### src/rtl/mem_arb_pkg.sv
// ============================================================================
// mem_arb_pkg : shared types and constants for the memory bus arbiter
// Rev 1.0
// ============================================================================
`default_nettype none

package mem_arb_pkg;

  typedef enum logic [1:0] {
    IDLE    = 2'd0,
    ACCESS  = 2'd1,
    RECOVER = 2'd2
  } arb_state_e;

  localparam int PORT_CPU   = 0;
  localparam int PORT_LDR   = 1;

  localparam int DEF_ADDR_W = 13;
  localparam int DEF_DATA_W = 8;

endpackage

`default_nettype wire

### src/rtl/mem_arb_sel.sv
// ============================================================================
// mem_arb_sel : combinational 2-way grant selector (round-robin or fixed)
// Rev 1.0
// ============================================================================
`default_nettype none

module mem_arb_sel
  import mem_arb_pkg::*;
#(
  parameter bit FIXED_PRIO = 1'b0
) (
  input  logic [1:0] i_req,
  input  logic       i_last_grant,
  output logic       o_winner,
  output logic       o_valid
);

  always_comb begin
    o_valid  = |i_req;
    o_winner = 1'(PORT_CPU);
    case (i_req)
      2'b01:   o_winner = 1'(PORT_CPU);
      2'b10:   o_winner = 1'(PORT_LDR);
      // On a tie the CPU wins outright in fixed mode, else the port not served last
      2'b11:   o_winner = FIXED_PRIO ? 1'(PORT_CPU) : ~i_last_grant;
      default: o_winner = 1'(PORT_CPU);
    endcase
  end

endmodule

`default_nettype wire

### src/rtl/mem_bus_arbiter.sv
// ============================================================================
// mem_bus_arbiter : two-port arbiter and strobe sequencer for the memory bus
// Rev 1.0
// ============================================================================
`default_nettype none

module mem_bus_arbiter
  import mem_arb_pkg::*;
#(
  parameter int ADDR_W        = DEF_ADDR_W,
  parameter int DATA_W        = DEF_DATA_W,
  parameter int ACCESS_CYCLES = 2,
  parameter bit FIXED_PRIO    = 1'b0
) (
  input  logic              clk,
  input  logic              rst_n,
  input  logic [1:0]        req,
  input  logic [1:0]        we,
  input  logic [ADDR_W-1:0] addr0,
  input  logic [ADDR_W-1:0] addr1,
  input  logic [DATA_W-1:0] wdata0,
  input  logic [DATA_W-1:0] wdata1,
  output logic [1:0]        ack,
  output logic [DATA_W-1:0] rdata0,
  output logic [DATA_W-1:0] rdata1,
  output logic              mem_rd,
  output logic              mem_wr,
  output logic [ADDR_W-1:0] mem_addr,
  output logic [DATA_W-1:0] mem_wdata,
  input  logic [DATA_W-1:0] mem_rdata,
  output logic              busy,
  output logic              owner
);

  localparam logic [3:0] c_CNT_LOAD = 4'(ACCESS_CYCLES - 1);

  arb_state_e r_state;
  logic [3:0] r_cnt;
  logic       r_last_grant;
  logic       w_win;
  logic       w_valid;

  mem_arb_sel #(
    .FIXED_PRIO (FIXED_PRIO)
  ) u_sel (
    .i_req        (req),
    .i_last_grant (r_last_grant),
    .o_winner     (w_win),
    .o_valid      (w_valid)
  );

  always_ff @(posedge clk or negedge rst_n) begin
    if (!rst_n) begin
      r_state      <= IDLE;
      r_cnt        <= 4'd0;
      r_last_grant <= 1'b1;
      owner        <= 1'b0;
      mem_rd       <= 1'b0;
      mem_wr       <= 1'b0;
      mem_addr     <= '0;
      mem_wdata    <= '0;
      ack          <= 2'b00;
      rdata0       <= '0;
      rdata1       <= '0;
      busy         <= 1'b0;
    end else begin
      ack <= 2'b00;
      case (r_state)
        IDLE: begin
          if (w_valid) begin
            owner        <= w_win;
            r_last_grant <= w_win;
            mem_addr     <= w_win ? addr1  : addr0;
            mem_wdata    <= w_win ? wdata1 : wdata0;
            mem_rd       <= ~we[w_win];
            mem_wr       <= we[w_win];
            r_cnt        <= c_CNT_LOAD;
            busy         <= 1'b1;
            r_state      <= ACCESS;
          end
        end
        ACCESS: begin
          if (r_cnt != 4'd0) begin
            r_cnt <= r_cnt - 4'd1;
          end else begin
            // Final strobe edge: read data is sampled here, then the bus is released
            if (mem_rd) begin
              if (owner == 1'(PORT_LDR)) rdata1 <= mem_rdata;
              else                       rdata0 <= mem_rdata;
            end
            mem_rd     <= 1'b0;
            mem_wr     <= 1'b0;
            ack[owner] <= 1'b1;
            r_state    <= RECOVER;
          end
        end
        RECOVER: begin
          busy    <= 1'b0;
          r_state <= IDLE;
        end
        default: begin
          mem_rd  <= 1'b0;
          mem_wr  <= 1'b0;
          busy    <= 1'b0;
          r_state <= IDLE;
        end
      endcase
    end
  end

endmodule

`default_nettype wire

### config.mk
export PLATFORM = ihp-sg13g2
export DESIGN_NAME = mem_bus_arbiter
export DESIGN_NICKNAME = d
export VERILOG_FILES = /design/src/rtl/mem_arb_pkg.sv /design/src/rtl/mem_arb_sel.sv /design/src/rtl/mem_bus_arbiter.sv
export SDC_FILE = /design/constraint.sdc
export NUM_CORES = 1
export LEC_CHECK = 0
export ABC_AREA = 1
export BUFFER_PORTS_ARGS = -buffer_cell sg13g2_buf_1
export CORE_ASPECT_RATIO = 1.75
export CORE_MARGIN = 35
export CORE_UTILIZATION = 52
export DETAILED_ROUTE_END_ITERATION = 12
export GPL_TIMING_DRIVEN = 0
export PLACE_DENSITY_LB_ADDON = 0.1
export SLEW_MARGIN = 20
export SYNTH_ARGS = -nofsm -noshare
export SYNTH_HDL_FRONTEND = slang
export SYNTH_HIERARCHICAL = 1
export SYNTH_SLANG_ARGS = --single-unit
### constraint.sdc
create_clock -name clk -period 2.9 [get_ports clk]
set_clock_uncertainty 0.15 [all_clocks]
set_input_delay 0.145 -clock clk [delete_from_list [all_inputs] [get_ports clk]]
set_output_delay 0.145 -clock clk [all_outputs]
set_load 0.02 [all_outputs]
==> flow_metrics.tcl, run 1 <==
set metrics [dict create \
    status "finished, final reports clean" \
    synth.largest_area_cell "dfrbpq_1" \
    post-route-drc-count 0 \
    grt_pass1_vias 2355 \
    synth_top_area_share_pct 61.82 \
    routed_wl_um 12860 \
    worstPathRequired_ps 2860 \
    final_area_sq_um 5806 \
    synth.avg_cell_area_sq_um 16.72 \
    vias 2389 \
    r2r.worst_path.cells 10 \
    min_period_over_period_pct 66.84 \
    path_depth 10 \
    ys.flop_type "dfrbpq_1" \
    antenna_left 0 \
    die-width_um 136.0 \
    combPwrFrac_pct 38.9 \
    cpPeakStageDelay_ps 410 \
    cap_viol_max_count 0 \
    clock-sinks 50 \
    maxSlewHeadroom_pct 90.46 \
    pwr-share-clk_pct 9.6 \
    synth_seq_area_share_pct 61.82 \
    grt_use_total_pct 6.966 \
    drv_fanout 0 \
    drt-metal2-wl_um 6689 \
    finalMaxSlewViolations 0 \
    p_switching_mw 0.8817 \
    vias_per_cell 5.675 \
    cp_data_arrival_time_ps 1900 \
    drive_above_1_share_pct 5.226 \
    port_buffers 98 \
    grt_overflow_total 0 \
    final_nets 473 \
    hold_viol_final 0 \
    wl_metal3_um 4986 \
    cts-root-buf "buf_4" \
    placed_area_sq_um 4826 \
    ir_worst_vdd_mv 9.668 \
    r2r_slack_ps 960 \
    metal4_wirelength_um 1183 \
    die_height_um 185.5 \
    finalWeightedCongestion 0.5473 \
    slowest_stage "dlygate4sd3_1" \
    yosys-top-cells-area "dfrbpq_1 (62%), nand2_1 (15%), nand3_1 (7.1%)" \
    fin_hold_ws_ps 20.48 \
    synth.distinct_cells 18 \
    period_minus_slack_ps 1938 \
    setup_violations 0 \
    avgRoutedWirePerCell_um 30.54 \
    p_seq_share_pct 51.4 \
    fp-row-count 29 \
    worstSetupEndpointType "register" \
    htreeDepth 3 \
    tightest_slew_ps 239.2 \
    max_freq_mhz 515.9 \
    firstDrtPassIters 4 \
    powerDensity_nw_per_um2 490.2 \
    postSynthCellCount 237 \
    cts_tree "done" \
    rsz0062_at_grt "false" \
    core_area_sq_um 7209 \
    worstHoldPathType "input pin to register" \
    yosysWarnings 4 \
    leakagePower_nw 134.5 \
    cts_resized 0 \
    syn_to_final_growth_pct 46.52 \
    path_buf_inv 5 \
    syn_area_sq_um 3963 \
    startpoint_type "register" \
    diodes 0 \
    clk_latency_ps 230 \
    fin_setup_tns_ps 0 \
    synth_most_common_cell "nand2_1" \
    synth_seq_cells 50 \
    cp_max_fo 8 \
    p_sw_share_pct 30.98 \
    grt_pass1_wl_um 18190 \
    taps 0 \
    internal_power_mw 1.964 \
    hpwlAfterDp_um 9122 \
    start_util_pct 54.97 \
    drtIter0Drc 163 \
    grt_max_degree 9 \
    die-area_sq_um 25220 \
    path_cells "nor2_1, nand2_1, buf_2, buf_1, nor2b_1, buf_2, buf_1, a22oi_1, o21ai_1, dlygate4sd3_1" \
    fin_util_pct 80.54 \
    antenna_found_initial 0 \
    clk_path_buf_depth 2 \
    synth_fp_nets 293 \
    crit_type "register to register" \
    io-pin-count 99 \
    cts_made_buffers 9 \
    holdPathStages 4 \
    critPathTopFamily "buffers and inverters" \
    path_clk_slew_ps 50 \
    synth_common_cells "nand2_1 (80), dfrbpq_1 (50), nand3_1 (31), inv_1 (21), o21ai_1 (15)" \
]
[final timing paths]
kind | from | to
min in group asynchronous | rst_n | mem_addr[6]
worst min-delay path | we[0] | mem_rd
worst max-delay path | r_state[0] | mem_addr[3]
worst min register to register | r_cnt[3] | r_cnt[3]
max in group asynchronous | rst_n | mem_rd
worst max register to register | r_state[0] | mem_addr[3]
[power by group through the flow]
stage	Combinational, mW	Sequential [mW]	Clock [mW]
after floorplan	0.344	1.61	0
after global placement	0.798	1.46	0
after detailed placement	0.848	1.47	0
after CTS	1.08	1.46	0.279
after global routing	1.21	1.49	0.303
final	1.11	1.46	0.275
[cell type report]
class                   count  area [sq um]
plain buffers              10         83.46
clock buffers               9         130.6
clock inverters             6         32.66
fillers                   280          1403
inverters                  22         125.2
multi-input cells         155          1305
flip-flops and latches     50          2449
repair buffers            169          1680
[sequential cells by signal, summed over array words and instances, names as in the netlist, 2 cells and up]
name and cells:
mem_addr 13, r_state 2, rdata1 8, ack 2
rdata0 8, mem_wdata 8, r_cnt 4
[cells in the final DEF (no fill, tap or decap), drive strengths merged]
master       Yosys  routed
nor2b            2       2
o21ai           15      15
dfrbpq          50      50
nor3             2       2
a21oi            6       6
dlygate4sd3      0      50
inv             22      28
buf             10     138
a22oi           10      10
nand2           81      81
nand2b           3       3
nor2             4       4
nand3           31      31
a21o             1       1
[layer usage]
layer | vias to the layer above | global-route usage, % | share of wire (%)
Metal5 | - | 0 | 0
Metal4 | 0 | 0.8459 | 9.2
Metal3 | 144 | 9.663 | 39
Metal2 | 1070 | 18.32 | 52
Metal1 | 1175 | - | -
[worst min-delay path: stages]
cell and delay (ps):
buf_1 50, o21ai_1 70, nand2_1 40, nand2_1 50
[timing repair]
item / in CTS / in global routing
hold endpoints to repair: 37 / 0
hold buffers: 50 / 0
setup buffers: 0 / 0
[cells by family (layout without fill, tap and decap cells)]
kind of cell	after synthesis	in the layout	synth area share, %
AND/OR/NAND/NOR	123	123	24.91
buffers and inverters	32	216	5.266
flip-flops	50	50	61.82
AO/OA/AOI/OAI	32	32	8.004
[through the flow]
stage,setup WS (ps),cells,power [mW]
after floorplan,1850,237,1.955
after global placement,1184,335,2.257
after detailed placement,1376,356,2.313
after CTS,1063,421,2.817
after global routing,839.0,421,3.001
final,961.6,421,2.846
(Power assumes the default switching activity.)
==> run 2, diff against run 1 <==
- CORE_UTILIZATION: 52 -> 49
- clock period: 2.9 -> 1.85 ns (I/O delays scaled with it)
==> run 2 against run 1 <==
Net effect:
- wire length fell by 4.9%
- first-iteration DRC count fell by 9.2%
- utilization fell by 4.5 points
- clock-buffer cell count did not move
- maximum frequency rose by 10%
- critical path type unchanged
- register-to-register slack got worse by 870 ps
- cell count rose by 0.24%
- global-route usage fell by 0.62 points
- combinational power rose by 33%
- via count fell by 3.9%
- flip-flop and latch count did not move
==> flow_metrics.tcl, run 2 (synthesis results as in run 1) <==
set metrics [dict create \
    antenna_left 0 \
    cts_tree "done" \
    status "finished, final reports clean" \
    drtIter0Drc 148 \
    finalPower_mw 4.192 \
    cp_max_fo 8 \
    cpPeakStageDelay_ps 400 \
    post-route-drc-count 0 \
    diodes 0 \
    min_period_over_period_pct 95.12 \
    firstDrtPassIters 4 \
    hold_viol_final 0 \
    taps 0 \
    worst_r2r_endpoint "mem_wdata[2]" \
    cp_common_cell "buf_1" \
    clk_path_buf_depth 2 \
    drt-metal2-wl_um 6702 \
    core_area_sq_um 7675 \
    startpoint_type "register" \
    drive_above_1_share_pct 5.450 \
    cts_made_buffers 9 \
    rr_startpoint "r_state[0]" \
    htreeDepth 3 \
    grt_overflow_total 0 \
    fp-row-count 30 \
    maxSlewHeadroom_pct 90.44 \
    max_freq_mhz 568.3 \
    placed_area_sq_um 4819 \
    n_fill_cell 315 \
    post-cts-setup-buffer-count 0 \
    metal2_usage_pct 17.27 \
    busiest_layer "Metal2" \
    top_register "mem_addr" \
    grt_pass1_vias 2310 \
    final_common_cell "buf_1" \
    whs_endpoint "mem_wr" \
    path_clk_slew_ps 50 \
    finalWeightedCongestion 0.5588 \
    final_cell_mix "buf_1 (122), nand2_1 (80), dlygate4sd3_1 (52), dfrbpq_1 (50), nand3_1 (31)" \
    leakagePower_nw 162.2 \
    grt_pass1_wl_um 17730 \
    worstSetupEndpointType "register" \
    r2r.worst_path.cells 9 \
    min_from "we[1]" \
    critPathTopFamily "buffers and inverters" \
    cts-root-buf "buf_4" \
    hpwlAfterDp_um 9109 \
    antenna_found_initial 0 \
    tightest_slew_ps 239.7 \
    final_nets 474 \
    vias 2297 \
    holdPathStages 5 \
    grt_use_total_pct 6.350 \
    avgRoutedWirePerCell_um 28.98 \
    metal4_wirelength_um 612 \
    path_buf_inv 5 \
    final_area_sq_um 5835 \
    path_cells "nor2_1, nand2_1, buf_2, buf_1, nor2_2, inv_1, buf_1, o21ai_1, dlygate4sd3_1" \
    combPwrFrac_pct 35.3 \
    start_util_pct 51.63 \
    ir_worst_vdd_mv 9.492 \
    pwr-share-clk_pct 10.3 \
    vias_per_cell 5.443 \
    io-pin-count 99 \
    p_seq_share_pct 54.4 \
    wl_metal3_um 4914 \
    setup_violations 0 \
    fin_util_pct 76.03 \
    worstPathRequired_ps 1820 \
    port_buffers 98 \
    drv_fanout 0 \
    worstHoldPathType "input pin to register" \
    die_height_um 189.0 \
    die-area_sq_um 26070 \
    powerDensity_nw_per_um2 718.5 \
    r2r_slack_ps 90 \
    crit_type "register to register" \
    die-width_um 138.0 \
    finalMaxSlewViolations 0 \
    routed_wl_um 12230 \
    grt_max_degree 9 \
    p_sw_share_pct 31.23 \
    internal_power_mw 2.883 \
    slowest_stage "dlygate4sd3_1" \
    cap_viol_max_count 0 \
    metal4_usage_pct 0.2884 \
    syn_to_final_growth_pct 47.25 \
    period_minus_slack_ps 1760 \
    clock-sinks 50 \
    grtUsagemetal3_pct 8.800 \
    cp_data_arrival_time_ps 1730 \
    clk_latency_ps 240 \
    p_switching_mw 1.309 \
    largest_reg_flops 13 \
]
run 2: cell count changes in the layout (fill, tap and decap cells not counted), sizes merged:
cell	before	now
buf	138	137
dlygate4sd3	50	52
run 2: worst max-delay path by stage:
stage,start,endpoint,slack (ps),cells after the start
floorplan,r_cnt[0],rdata0[0],800,5
global route,r_state[0],mem_wdata[2],-7,9
CTS,r_state[0],mem_wdata[2],50,9
detailed placement,req[1],mem_addr[9],340,11
finish,r_state[0],mem_wdata[2],90,9
global placement,rst_n,mem_wr,190,1
run 2: power by group through the flow:
stage,Combinational (mW),Sequential [mW],Clock (mW)
after global placement,1.26,2.29,0
after global routing,1.65,2.32,0.473
after detailed placement,1.33,2.29,0
after floorplan,0.539,2.53,0
after CTS,1.49,2.28,0.437
final,1.48,2.28,0.431
run 2: worst reg2reg max path, stage delays in order (launching register included):
cell and delay (ps):
dfrbpq_1 190, nor2_1 60, nand2_1 50, buf_2 100, buf_1 170, nor2_2 150, inv_1 90, buf_1 170
o21ai_1 120, dlygate4sd3_1 400
run 2: layout make-up:
cell class | instances | area [sq um] | area share (%)
clock buffer | 9 | 130.6 | 2.239
buffer | 10 | 83.46 | 1.430
timing repair buffer | 170 | 1706 | 29.23
inverter | 22 | 125.2 | 2.146
sequential | 50 | 2449 | 41.98
multi-input combinational | 155 | 1308 | 22.42
clock inverter | 6 | 32.66 | 0.5597
run 2: metal layers:
metal	part of all wire [%]	vias up
Metal5	0	-
Metal4	5.0	0
Metal3	40	71
Metal2	55	1047
Metal1	-	1179
run 2: repair_timing:
action	in CTS	in global routing
gates resized for setup	0	1
endpoints found under the setup margin	0	1
endpoints found under the hold margin	38	0
hold buffers	52	0
run 2: metrics by stage:
step | std cells | setup TNS (ps) | worst slack, ps | hold WS (ps)
2_1_floorplan | 237 | 0 | 800.2 | 39.51
5_1_grt | 422 | -6.784 | -6.784 | 43.50
6_report | 422 | 0 | 90.25 | 25.41
3_3_place_gp | 335 | 0 | 186.3 | 113.5
4_1_cts | 422 | 0 | 46.50 | 12.54
3_5_place_dp | 355 | 0 | 343.3 | 113.8
